File: src/rtl/lc3_pkg.sv
// Shared encodings for the memory access unit: FSM states, fault codes,
// access-size constants and the alignment rule.
package lc3_pkg;

  typedef enum logic [1:0] {
    ST_IDLE   = 2'd0,
    ST_ACCESS = 2'd1,
    ST_DONE   = 2'd2
  } state_t;

  localparam logic [1:0] FAULT_NONE      = 2'b00;
  localparam logic [1:0] FAULT_UNALIGNED = 2'b01;
  localparam logic [1:0] FAULT_TIMEOUT   = 2'b10;

  localparam logic SIZE_BYTE = 1'b0;
  localparam logic SIZE_WORD = 1'b1;

  // A word access to an odd address cannot be issued to memory.
  function automatic logic is_unaligned(input logic size, input logic addr0);
    return (size == SIZE_WORD) && addr0;
  endfunction

endpackage

File: src/rtl/byte_lane_mux.sv
// Combinational byte-lane steering: selects and sign-extends the read byte
// for the bus, replicates the store byte onto both lanes and picks the
// byte write enables.
module byte_lane_mux
  import lc3_pkg::*;
(
  input  logic [15:0] mdr_i,
  input  logic        addr0_i,
  input  logic        size_i,
  output logic [15:0] rd_o,
  output logic [15:0] wdata_o,
  output logic [1:0]  we_lanes_o
);

  // Word accesses pass straight through; byte accesses use the lane picked by addr0.
  always_comb begin
    rd_o       = mdr_i;
    wdata_o    = mdr_i;
    we_lanes_o = 2'b11;
    if (size_i == SIZE_BYTE) begin
      wdata_o = {mdr_i[7:0], mdr_i[7:0]};
      if (addr0_i) begin
        rd_o       = {{8{mdr_i[15]}}, mdr_i[15:8]};
        we_lanes_o = 2'b10;
      end else begin
        rd_o       = {{8{mdr_i[7]}}, mdr_i[7:0]};
        we_lanes_o = 2'b01;
      end
    end
  end

endmodule

File: src/rtl/mem_access_unit.sv
// MAR/MDR memory access unit: issues one byte or word access per start,
// waits for mem_r with a bounded timeout and reports completion with a
// one-cycle done pulse plus a sticky fault code.
module mem_access_unit
  import lc3_pkg::*;
#(
  parameter int TIMEOUT = 15
) (
  input  logic        clk,
  input  logic        reset,
  input  logic        ld_mar,
  input  logic [15:0] mar_in,
  input  logic        ld_mdr,
  input  logic [15:0] mdr_in,
  input  logic        start,
  input  logic        we,
  input  logic        size,
  output logic        mem_en,
  output logic [1:0]  mem_we,
  output logic [15:0] mem_addr,
  output logic [15:0] mem_wdata,
  input  logic [15:0] mem_rdata,
  input  logic        mem_r,
  output logic [15:0] mar,
  output logic [15:0] mdr_bus,
  output logic        busy,
  output logic        done,
  output logic [1:0]  fault
);

  localparam int CNT_W = (TIMEOUT < 1) ? 1 : $clog2(TIMEOUT + 1);
  localparam logic [CNT_W-1:0] TIMEOUT_CNT = CNT_W'(TIMEOUT);

  state_t           state_q, state_d;
  logic [15:0]      mar_q, mar_d;
  logic [15:0]      mdr_q, mdr_d;
  logic             we_q, we_d;
  logic             size_q, size_d;
  logic [CNT_W-1:0] wait_q, wait_d;
  logic [1:0]       fault_q, fault_d;
  logic             addr0_eff;
  logic [1:0]       lanes;

  // A start that loads MAR in the same cycle is checked against the incoming address.
  assign addr0_eff = ld_mar ? mar_in[0] : mar_q[0];

  byte_lane_mux u_lanes (
    .mdr_i      (mdr_q),
    .addr0_i    (mar_q[0]),
    .size_i     (size_q),
    .rd_o       (mdr_bus),
    .wdata_o    (mem_wdata),
    .we_lanes_o (lanes)
  );

  // Next-state and request logic; register loads are only honoured outside ACCESS.
  always_comb begin
    state_d = state_q;
    mar_d   = mar_q;
    mdr_d   = mdr_q;
    we_d    = we_q;
    size_d  = size_q;
    wait_d  = wait_q;
    fault_d = fault_q;
    mem_en  = 1'b0;
    unique case (state_q)
      ST_IDLE: begin
        if (ld_mar) mar_d = mar_in;
        if (ld_mdr) mdr_d = mdr_in;
        if (start) begin
          we_d   = we;
          size_d = size;
          if (is_unaligned(size, addr0_eff)) begin
            state_d = ST_DONE;
            fault_d = FAULT_UNALIGNED;
          end else begin
            state_d = ST_ACCESS;
            wait_d  = '0;
            fault_d = FAULT_NONE;
          end
        end
      end
      ST_ACCESS: begin
        if (wait_q == TIMEOUT_CNT) begin
          // Request withdrawn on the final cycle; a late mem_r is not accepted.
          state_d = ST_DONE;
          fault_d = FAULT_TIMEOUT;
        end else begin
          mem_en = 1'b1;
          if (mem_r) begin
            state_d = ST_DONE;
            if (!we_q) mdr_d = mem_rdata;
          end else begin
            wait_d = wait_q + CNT_W'(1);
          end
        end
      end
      ST_DONE: begin
        if (ld_mar) mar_d = mar_in;
        if (ld_mdr) mdr_d = mdr_in;
        state_d = ST_IDLE;
      end
      default: state_d = ST_IDLE;
    endcase
  end

  // State and datapath registers with synchronous reset.
  always_ff @(posedge clk) begin
    if (reset) begin
      state_q <= ST_IDLE;
      mar_q   <= '0;
      mdr_q   <= '0;
      we_q    <= 1'b0;
      size_q  <= SIZE_WORD;
      wait_q  <= '0;
      fault_q <= FAULT_NONE;
    end else begin
      state_q <= state_d;
      mar_q   <= mar_d;
      mdr_q   <= mdr_d;
      we_q    <= we_d;
      size_q  <= size_d;
      wait_q  <= wait_d;
      fault_q <= fault_d;
    end
  end

  assign mem_we   = (mem_en && we_q) ? lanes : 2'b00;
  assign mem_addr = mar_q;
  assign mar      = mar_q;
  assign busy     = (state_q == ST_ACCESS);
  assign done     = (state_q == ST_DONE);
  assign fault    = fault_q;

endmodule

File: config.mk
export PLATFORM = asap7
export DESIGN_NAME = mem_access_unit
export DESIGN_NICKNAME = d
export VERILOG_FILES = /design/src/rtl/lc3_pkg.sv /design/src/rtl/byte_lane_mux.sv /design/src/rtl/mem_access_unit.sv
export SDC_FILE = /design/constraint.sdc
export NUM_CORES = 1
export LEC_CHECK = 0
export BUFFER_PORTS_ARGS = -buffer_cell BUFx2_ASAP7_75t_R
export CAP_MARGIN = 20
export CORE_UTILIZATION = 49
export CORNER = TC
export DETAILED_ROUTE_END_ITERATION = 8
export PLACE_DENSITY_LB_ADDON = 0.12
export SETUP_SLACK_MARGIN = 15.0
export SYNTH_ARGS = -nofsm -noshare
export SYNTH_HDL_FRONTEND = slang
export SYNTH_HIERARCHICAL = 1
export SYNTH_MINIMUM_KEEP_SIZE = 0
export SYNTH_SLANG_ARGS = --single-unit
export TNS_END_PERCENT = 50
File: constraint.sdc
# times in ps, capacitances in fF
create_clock -name clk -period 300 [get_ports clk]
set_input_delay 30 -clock clk [delete_from_list [all_inputs] [get_ports clk]]
set_output_delay 30 -clock clk [all_outputs]
set_load 5 [all_outputs]
Word level (Yosys, flattened, before mapping)
Cells that the tools add are included.
Widths: inputs -> output; s select.
Operators by class
  add/subtract/negate cells: 1
  eq/ne operators: 12
  multiplexer cells: 28
  reduce and logical (&&, ||, !) cells: 12
Operator list (count)
  $mux 16: 7
  $pmux 16 s2: 1
  $mux 2: 9
  $mux 4: 4
  $ne 2x2->1 const B: 6
  $reduce_and 5->1: 2
  $pmux 2 s2: 2
  $pmux 4 s2: 1
  $reduce_and 2->1: 3
  $add 4x1->4 const B: 1
  $eq 4x4->1 const B: 1
  $mux 1: 4
  $ne 2x1->1 const B: 2
  $reduce_bool 2->1: 2
  $ne 3x2->1 const B: 1
  $reduce_and 3->1: 1
  $eq 2x1->1 const B: 1
  $eq 2x2->1 const B: 1
  $logic_and 1x1->1: 2
  $logic_not 2->1: 1
  $reduce_or 2->1: 1
Storage, ports and cells
  register bits after elaboration: 42
  input bits: 56
  word-level logic and storage cells: 60

Logic depth before layout (Yosys ltp)
Gate-level depths: netlist of the first run.
  depth in word-level cells: 5
  mapped depth: 6
  mapped depth without buffers: 4

Hierarchy
The synthesis of the first run kept the hierarchy.
By module, submodules not included
  mem_access_unit: times used 1, cells an instance 266, area each 31.274 um^2, sequential area each 12.247 um^2
  byte_lane_mux: times used 1, cells an instance 59, area each 5.672 um^2, sequential area each 0.000 um^2

Worst setup path after synthesis of the first run
Ideal clock, no wire load.
  kind: reg2reg
  from: reg wait_q[0]
  to: reg mdr_q[0]
  setup time: 20.1 ps
  arrival: 238.9 ps
  required time: 279.9 ps
  path slack: 41.0 ps
  stages on the path, launching flop included: 6
  period minus slack after synthesis: 259.0 ps
  path through: DFFHQNx1 -> OR4x1 -> AND5x2 -> NOR2x2 -> BUFx2 -> OA211x2
Between the ends
  longest elaborated chain between the ends: 3
RTL lines
  start: declaration: line mem_access_unit.sv:39  | logic [CNT_W-1:0] wait_q, wait_d;
  start signal: assignment: line mem_access_unit.sv:123  | wait_q <= wait_d;
  $eq 4x4->1: line mem_access_unit.sv:84  | if (wait_q == TIMEOUT_CNT) begin
  $ne 2x2->1 (no source line)
  $reduce_and 5->1 (no source line)
  end signal: assignment: line mem_access_unit.sv:120  | mdr_q <= mdr_d;
  end: declaration: line mem_access_unit.sv:36  | logic [15:0] mdr_q, mdr_d;
Every way passes these cells.
A chain may end at the register's enable or synchronous reset.

Final worst setup path of the first run
  from: reg state_q[0]
  to: out mem_we[1]
Between the ends
  longest elaborated chain between the ends: 4
RTL lines
  start: declaration: line mem_access_unit.sv:34  | state_t state_q, state_d;
  start signal: assignment: line mem_access_unit.sv:118  | state_q <= state_d;
  $eq 2x1->1: line mem_access_unit.sv:66  | unique case (state_q)
  $mux 1: line mem_access_unit.sv:66
  $logic_and 1x1->1: line mem_access_unit.sv:128  | assign mem_we = (mem_en && we_q) ? lanes : 2'b00;
  $mux 2: line mem_access_unit.sv:128
  end: declaration: line mem_access_unit.sv:19  | output logic [1:0] mem_we,
Every way passes these cells.

==> results of run 1 <==
==> cell usage after synthesis <==
master     n  area share, %
AND5x2     1           0.79
OAI21x1    1           0.32
OA21x2    11            3.0
AND4x2     1           0.32
OA211x2   35             11
AO21x1    28            6.6
OR5x1      1           0.32
OR3x1     17            4.0
BUFx6f     4            1.6
NOR2x1     7            1.7
OR5x2      2           0.71
AND2x2    13            3.1
AO211x2    1           0.63
AND3x1    32            7.6
OR2x6      1           0.47
AND5x1     1           0.32
AOI211x1   2           0.95
AO22x1     1           0.36
OR4x1      1           0.28
BUFx3      2           0.47
INVx3      1           0.20
BUFx2     40            7.9
AO21x2     8            2.2
OR2x2      4           0.95
INVx1     46            5.4
NAND2x1   19            4.5
AOI21x1    1           0.32
DFFHQNx1  42             33
NAND2x2    1           0.39
NOR2x2     1           0.39
==> cell families after synthesis <==
| logic type | count (synthesis) | synth area share [%] |
|---|---|---|
| compound gates | 88 | 25.5 |
| simple gates | 102 | 25.8 |
| buf+inv | 93 | 15.6 |
| flops | 42 | 33.1 |
==> power groups by stage <==
stage	clock network, W	registers (W)	logic [W]
floorplan	0	0.000197	0.000162
global placement	0	0.000198	0.000203
detailed placement	0	0.000198	0.000204
CTS	0.000143	0.000190	0.000212
global route	0.000147	0.000191	0.000224
finish	0.000143	0.000190	0.000216
==> timing repair <==
item,4_1_cts,5_1_grt
endpoints found under the setup margin,19,18
hold buffers,17,1
endpoints found under the hold margin,20,1
gates cloned,1,2
gates resized for setup,7,15
setup buffers,6,2
pin swaps,0,2
==> cell type report <==
type	count	share of cell area, %
Multi-Input combinational cell	191	38.8
Clock buffer	7	2.52
Sequential cell	42	24.9
Clock inverter	1	0.148
Timing Repair Buffer	163	25.4
Inverter	47	4.36
Timing Repair inverter	1	0.119
Tap cell	62	3.68
==> metal layers <==
metal  vias up  share of wire [%]
M4          68                 12
M7           -                  0
M3         255                 47
M6           0                  0
M1        1329                  -
M5           0                7.0
M2        1660                 34
==> worst reg2reg max path: stages (launching register included) <==
cell,delay [ps]
DFFHQNx1,60
OR4x1,53
AND5x2,59
NOR2x2,42
OA211x2,39
==> how the worst max path moves through the flow <==
stage | startpoint | end | cells past startpoint
2_1_floorplan | wait_q[0] | mdr_q[0] | 5
3_3_place_gp | wait_q[1] | mdr_q[2] | 4
3_5_place_dp | wait_q[1] | mdr_q[2] | 4
4_1_cts | size_q | mem_we[0] | 5
5_1_grt | state_q[0] | mem_we[0] | 5
6_report | state_q[0] | mem_we[1] | 5
==> per-stage QoR <==
step / power [W] / instances / area (um^2) / setup slack (ps) / util, %
floorplan: 0.000359 / 325 / 36.9 / 41.0 / -
finish: 0.000549 / 514 / 49.2 / 22.1 / 68.0
detailed placement: 0.000402 / 477 / 45.2 / 24.8 / 62.5
global placement: 0.000401 / 477 / 45.2 / 30.1 / 62.5
global route: 0.000563 / 514 / 49.2 / 12.3 / 68.0
CTS: 0.000545 / 509 / 48.5 / 13.2 / 67.0
==> sequential cells by signal (all words and copies together), names as in the netlist <==
name     count
wait_q       4
state_q      2
we_q         1
mdr_q       16
fault        2
size_q       1
mar         16
==> results.yml, run 1 <==
outcome:
  status: "completed"
placed_design:
  place_congestion: 0.522
  portBuffers: 126
  place_hpwl_um: 673
worst_setup_path:
  worstPathArrival_ps: 248
  required_ps: 270
  rrSetupSlack_ps: 35
  reg2reg_to: "mdr_q[13]"
  slowest_stage: "DFFHQNx1"
  slowest_delay_ps: 64
  endpoint_kind: "output pin"
  crit_path_start_kind: "register"
  worst_path_most_repeated_cell: "AND3x1"
  critPathTopFamily: "buffers and inverters"
  cp_num_buf_inv: 3
  rr_startpoint: "wait_q[2]"
  path_class: "register to output pin"
  crit_fanout: 11
  r2r_cells: 4
  crit_chain: "INVx2 > BUFx6f > AND3x1 > AND3x1 > BUFx3"
timing:
  min_period_ps: 278
  maxSlewViolCount: 0
  fin_crit_sh_pct: 92.6
  final.setup.tns_ps: 0
  hold-worst-slack_ps: 1.44
  slew_headroom_pct: 64.9
  worst_slew_pin_slew_ps: 112
  fin_skew_ps: 5.00
  setup_viol: 0
  max_freq_ghz: 3.60
  rsz0062_at_grt: "true"
  hold_viol: 0
cells_and_area:
  drive_gt1_share_pct: 56.9
  layout_common_cells: "BUFx2 (140), INVx1 (43), DFFHQNx1 (41), OA211x2 (35), AND3x1 (32)"
  final_common_cell: "BUFx2"
  fill_cells: 435
  diodes: 0
  nNetsFinal: 507
  regArea_um2: 12.3
  area_delta_synth_final_pct: 33.1
  multi_input_area_um2: 19.1
cts:
  cts_root_buf: "BUFx2"
  numCtsBuffers: 5
  h-tree-depth: 2
  clk_pin_slew_ps: 41
  clockBufferDepth: 2
  cts_sinks: 42
  cts_tree: "built"
  clk_latency_ps: 55
global_route:
  grt_max_degree: 33
  grt-ovfl-total: 0
  grt.m4_usage_pct: 4.29
  grt_pass1_wl_mm: 1.41
  grt_pass1_vias: 3229
  grt.busiest_layer: "M3"
  m2_usage_pct: 18.8
  grt_use_m3_pct: 18.9
  grt_usage_pct: 9.48
routing:
  firstDrtPassIters: 2
  first_iter_violations: 104
  route.detailed.drc: 0
  routedLengthm2_um: 305
  vias: 3312
  dr_wl_m3_um: 423
  wl_m4_um: 106
  routed_wl_um: 899
  antenna_left: 0
  viasPerCell: 6.44
  routedWlPerCell_um: 1.75
synth:
  yosysSeqAreaShare_pct: 33.1
  syn_area_per_cell_um2: 0.114
  syn_nets: 381
  ys_ff_latch: 42
  synth_cell_types: 30
  ys_warn_count: 33
  netlist_instances: 325
  synth_area_um2: 36.9
worst_hold_path:
  min_from: "size"
  hold_path_class: "input pin to register"
  whs_path_depth: 3
  hold_end: "wait_q[3]"
floorplan:
  ios: 127
  core.rowCount: 31
  die-area_um2: 114
  die_h_um: 10.7
  die_w_um: 10.7
  initial_core_util_pct: 51.1
  core_um2: 72.3
power:
  p_clk_share_pct: 26.0
  p_sw_share_pct: 34.0
  combPwrFrac_pct: 39.4
  ir_drop_mv: 2.78
  internal_power_w: 0.000363
  leakagePower_nw: 45.9
  seqPwrFrac_pct: 34.6
  p_switching_w: 0.000187
  powerDensity_mw_per_mm2: 11200
job:
  max-cap-violations: 0
Note: power is estimated with default switching activity, not from simulation.
==> inputs of run 2 (changes only) <==
- PLACE_DENSITY: default -> 0.82
- PLACE_DENSITY_LB_ADDON: 0.12 -> default
==> run 2 against run 1 <==
Against the previous run: register-to-register slack about the same; global-route usage rose by 0.15 points; via count up 1.6%; combinational power about the same; critical path depth stayed put; routed wire length rose by 3.6%; utilization decreased by 0.44 points.
==> results.yml, run 2 (same netlist as run 1, synthesis figures left out) <==
timing:
  fin_crit_sh_pct: 93.0
  hold_viol: 0
  maxSlewViolCount: 0
  final.setup.tns_ps: 0
  min_period_ps: 279
  max_freq_ghz: 3.58
  rsz0062_at_grt: "true"
  worst_slew_pin_slew_ps: 89.8
  fin_skew_ps: 4.50
  slew_headroom_pct: 71.9
  setup_viol: 0
power:
  ir_drop_mv: 2.77
  powerDensity_mw_per_mm2: 10600
  leakagePower_nw: 45.3
cells_and_area:
  fill_cells: 410
  final_common_cell: "BUFx2"
  final_cells: 515
  multi_input_area_um2: 19.2
  nNetsFinal: 508
  final_area_um2: 48.8
  regArea_um2: 12.3
  area_delta_synth_final_pct: 32.2
  layout_common_cells: "BUFx2 (146), INVx1 (43), DFFHQNx1 (41), OA211x2 (35), AND3x1 (31)"
  drive_gt1_share_pct: 57.4
  diodes: 0
global_route:
  grt_pass1_vias: 3171
  grt_usage_pct: 9.64
  grt_pass1_wl_mm: 1.41
  grt_max_degree: 32
  grt-ovfl-total: 0
routing:
  vias: 3365
  routed_wl_um: 931
  viasPerCell: 6.53
  routedWlPerCell_um: 1.81
  antenna_left: 0
  route.detailed.drc: 0
  first_iter_violations: 87
  firstDrtPassIters: 3
worst_setup_path:
  path_class: "register to output pin"
  crit_fanout: 7
  rrSetupSlack_ps: 36
  worstPathArrival_ps: 249
  endpoint_kind: "output pin"
  required_ps: 270
  crit_path_start_kind: "register"
placed_design:
  place_hpwl_um: 707
  dp_cells: 478
  portBuffers: 126
  place_congestion: 0.558
  place_area_um2: 45.3
cts:
  cts_tree: "built"
  clockBufferDepth: 2
  numCtsBuffers: 5
  clk_pin_slew_ps: 41
  cts_root_buf: "BUFx2"
  clk_latency_ps: 55
  h-tree-depth: 2
  cts_sinks: 42
floorplan:
  initial_core_util_pct: 51.1
  die-area_um2: 114
  die_w_um: 10.7
  core.rowCount: 31
  core_um2: 72.3
  ios: 127
  die_h_um: 10.7
worst_hold_path:
  hold_path_class: "input pin to register"
outcome:
  status: "completed"
job:
  max-cap-violations: 0
==> run 2: final cells by class <==
class	instances	area share, %
inverter	47	4.48
sequential	42	25.1
timing repair buffer	165	25.6
multi-input combinational	191	39.2
clock inverter	1	0.149
tap	62	3.70
clock buffer	7	1.79
==> run 2: final timing paths <==
kind	startpoint	to	depth (start not counted)
worst max-delay path	mar[0]	mdr_bus[12]	5
worst min-delay path	size	wait_q[3]	3
worst max register to register	wait_q[2]	mdr_q[12]	4
worst min register to register	fault[1]	fault[1]	2
==> run 2: where the power goes <==
group	internal (W)	switching, W	total (W)
sequential	0.000183	0.00000793	0.000191
clock	0.0000546	0.0000567	0.000111
combinational	0.0000939	0.000121	0.000215
==> run 2: repair_timing <==
item	4_1_cts	5_1_grt
gates resized for setup	6	10
endpoints found under the setup margin	28	19
setup buffers	3	7
cloned	1	0
hold endpoints to repair	18	2
pin swaps	1	0
hold buffers	16	2
==> run 2: per-stage QoR <==
stage               worst slack [ps]  hold WS (ps)  utilization [%]  total power [W]
floorplan                       41.0          42.9                -         0.000359
global placement                43.9          58.5             62.6         0.000401
detailed placement              37.3          58.6             62.6         0.000402
CTS                             6.70         0.352             66.1         0.000513
global route                    11.5          1.69             67.5         0.000531
finish                          21.0          2.69             67.5         0.000518
==> run 2: worst max-delay path, stage by stage (launching register included) <==
cell and delay [ps]:
DFFHQNx1 65, INVx2 20, AND2x2 23, AO211x2 32, OA21x2 25, BUFx2 27
==> run 2: metal layers <==
layer / global-route usage (%) / vias up / wire [um]
M1: - / 1331 / -
M2: 19.7 / 1690 / 298
M3: 18.2 / 263 / 420
M4: 3.89 / 81 / 130
M5: 5.74 / 0 / 82
M6: 0 / 0 / 0
M7: 0 / - / 0
==> inputs of run 3 (changes only) <==
- ABC_AREA: default -> 1
- CORE_UTILIZATION: 49 -> 51
- TNS_END_PERCENT: 50 -> default
==> run 3 against run 2 <==
Against the previous run: first-iteration DRC count down 22%; utilization down 0.34 points; setup slack improved by 2.4 ps; via count up 5.3%; non-clock buffer count increased by 11; total power down 0.18%; combinational power rose by 9%; count of clock-buffer cells in the layout is the same; sequential share of layout area fell by 3.6 points; synthesized cell count grew 19%; routed wire length up 1.9%; hold slack better by 5.0 ps; largest power group unchanged.
==> results.yml, run 3 <==
timing:
  hold-worst-slack_ps: 7.65
  fin_crit_sh_pct: 92.2
  max_freq_ghz: 3.62
  worst_slew_pin_slew_ps: 123
  setup_viol: 0
  min_period_ps: 277
  final.setup.tns_ps: 0
  hold_viol: 0
  maxSlewViolCount: 0
  fin_skew_ps: 8.17
  rsz0062_at_grt: "false"
  slew_headroom_pct: 61.5
cells_and_area:
  diodes: 0
  final_common_cell: "BUFx2"
  area_delta_synth_final_pct: 28.8
  final_area_um2: 57.0
  nNetsFinal: 581
  layout_common_cells: "BUFx2 (143), NAND2x1 (86), INVx1 (60), OAI21x1 (45), DFFHQNx1 (40)"
  fill_cells: 471
  drive_gt1_share_pct: 43.9
cts:
  clk_latency_ps: 57
  h-tree-depth: 2
  cts_sinks: 42
  numCtsBuffers: 5
  clockBufferDepth: 2
  cts_root_buf: "BUFx2"
  clk_pin_slew_ps: 44
  cts_tree: "built"
outcome:
  status: "completed"
synth:
  ys_ff_latch: 42
  ys.flop_type: "DFFHQNx1"
  synth_area_um2: 44.2
  synth_area_leaders: "DFFHQNx1 (28%), NAND2x1 (17%), OAI21x1 (12%)"
  yosysSeqAreaShare_pct: 27.7
  syn_area_per_cell_um2: 0.114
  yosys-top-cells-count: "NAND2x1 (87), INVx1 (63), OAI21x1 (45), DFFHQNx1 (42), BUFx2 (36)"
  synth_top_area_share_pct: 27.7
  yosysTopAreaCell: "DFFHQNx1"
  synth_cell_types: 23
  netlist_instances: 387
  yosysMostFrequentCell: "NAND2x1"
  syn_nets: 443
  synth-async-reset-ratio_pct: 0
  ys_warn_count: 33
worst_setup_path:
  path_class: "register to output pin"
  reg2reg_to: "mdr_q[15]"
  worstPathArrival_ps: 247
  rrSetupSlack_ps: 41
  r2r_cells: 8
  crit_end: "mem_we[0]"
  crit_fanout: 3
  required_ps: 270
  endpoint_kind: "output pin"
  rr_startpoint: "state_q[0]"
  crit_path_start_kind: "register"
  crit_start: "wait_q[3]"
placed_design:
  place_area_um2: 52.1
  place_hpwl_um: 723
  place_congestion: 0.530
  portBuffers: 126
routing:
  antenna_left: 0
  routedWlPerCell_um: 1.60
  vias: 3544
  viasPerCell: 5.97
  routed_wl_um: 949
  first_iter_violations: 68
  firstDrtPassIters: 6
  route.detailed.drc: 0
global_route:
  grt_pass1_vias: 3341
  grt_usage_pct: 8.80
  grt_max_degree: 33
  grt-ovfl-total: 0
  grt_pass1_wl_mm: 1.47
floorplan:
  die_w_um: 11.3
  die_h_um: 11.3
  die-area_um2: 128
  ios: 127
  core_um2: 84.8
  initial_core_util_pct: 52.2
  core.rowCount: 34
power:
  ir_drop_mv: 2.97
  leakagePower_nw: 51.8
  powerDensity_mw_per_mm2: 9070
worst_hold_path:
  hold_path_class: "input pin to register"
job:
  max-cap-violations: 0
run 3: cell type report:
class                      count  area, um^2  area share, %
clock inverter                 1       0.102          0.179
timing repair buffer         176        13.8           24.2
clock buffer                   7       0.642           1.13
tap                           68        1.98           3.48
sequential                    42        12.3           21.6
inverter                      67        3.15           5.53
multi-input combinational    233        25.0           43.9
run 3: timing repair:
action / CTS / global route
gates resized for setup: 6 / 12
pin swaps: 2 / 4
setup endpoints to repair: 20 / 27
gates cloned: 0 / 2
endpoints found under the hold margin: 16 / 1
hold buffers: 16 / 1
setup buffers: 14 / 10
run 3: where the power goes:
group | internal [W] | leakage (nW) | switching [W] | total (W)
logic | 0.0000855 | 41.4 | 0.000148 | 0.000234
registers | 0.000184 | 9.55 | 0.00000708 | 0.000191
clock network | 0.0000364 | 0.844 | 0.0000560 | 0.0000923
run 3: worst min-delay path by stage:
stage / startpoint / end / slack [ps] / depth (start not counted)
2_1_floorplan: size / size_q / 38 / 1
3_3_place_gp: wait_q[3] / wait_q[3] / 56 / 1
3_5_place_dp: wait_q[3] / wait_q[3] / 56 / 1
4_1_cts: mar_in[0] / mar[0] / 4 / 2
5_1_grt: we / we_q / 4 / 3
6_report: we / we_q / 8 / 3
run 3: kinds of logic (layout without fill, tap and decap cells):
kind of cell / count (synthesis) / in the layout / synth area share, %
AND/OR/NAND/NOR: 137 / 137 / 31.7
buffers and inverters: 112 / 251 / 15.9
AO/OA/AOI/OAI: 96 / 96 / 24.8
flip-flops: 42 / 42 / 27.7
run 3: per-stage QoR:
| step | worst slack [ps] | util [%] | power [W] | std cells |
|---|---|---|---|---|
| finish | 23.5 | 67.2 | 0.000517 | 594 |
| global route | 12.5 | 67.2 | 0.000533 | 594 |
| CTS | 14.6 | 65.5 | 0.000512 | 581 |
| detailed placement | 38.6 | 61.5 | 0.000417 | 543 |
| global placement | 41.4 | 61.5 | 0.000415 | 543 |
| floorplan | 33.2 | - | 0.000376 | 387 |
run 3: routing by layer:
layer | up-vias | GRT usage (%) | wire, um
M2 | 1773 | 20.1 | 347
M4 | 79 | 3.28 | 98
M7 | - | 0 | 0
M3 | 228 | 15.7 | 427
M6 | 0 | 0 | 0
M5 | 2 | 4.50 | 75
M1 | 1462 | - | -
run 3: worst max-delay path: stages, from the launching register on:
cell and delay, ps:
DFFHQNx1 67, NOR2x1 21, NAND2x2 18, AND2x2 26
AND3x1 27, BUFx2 29
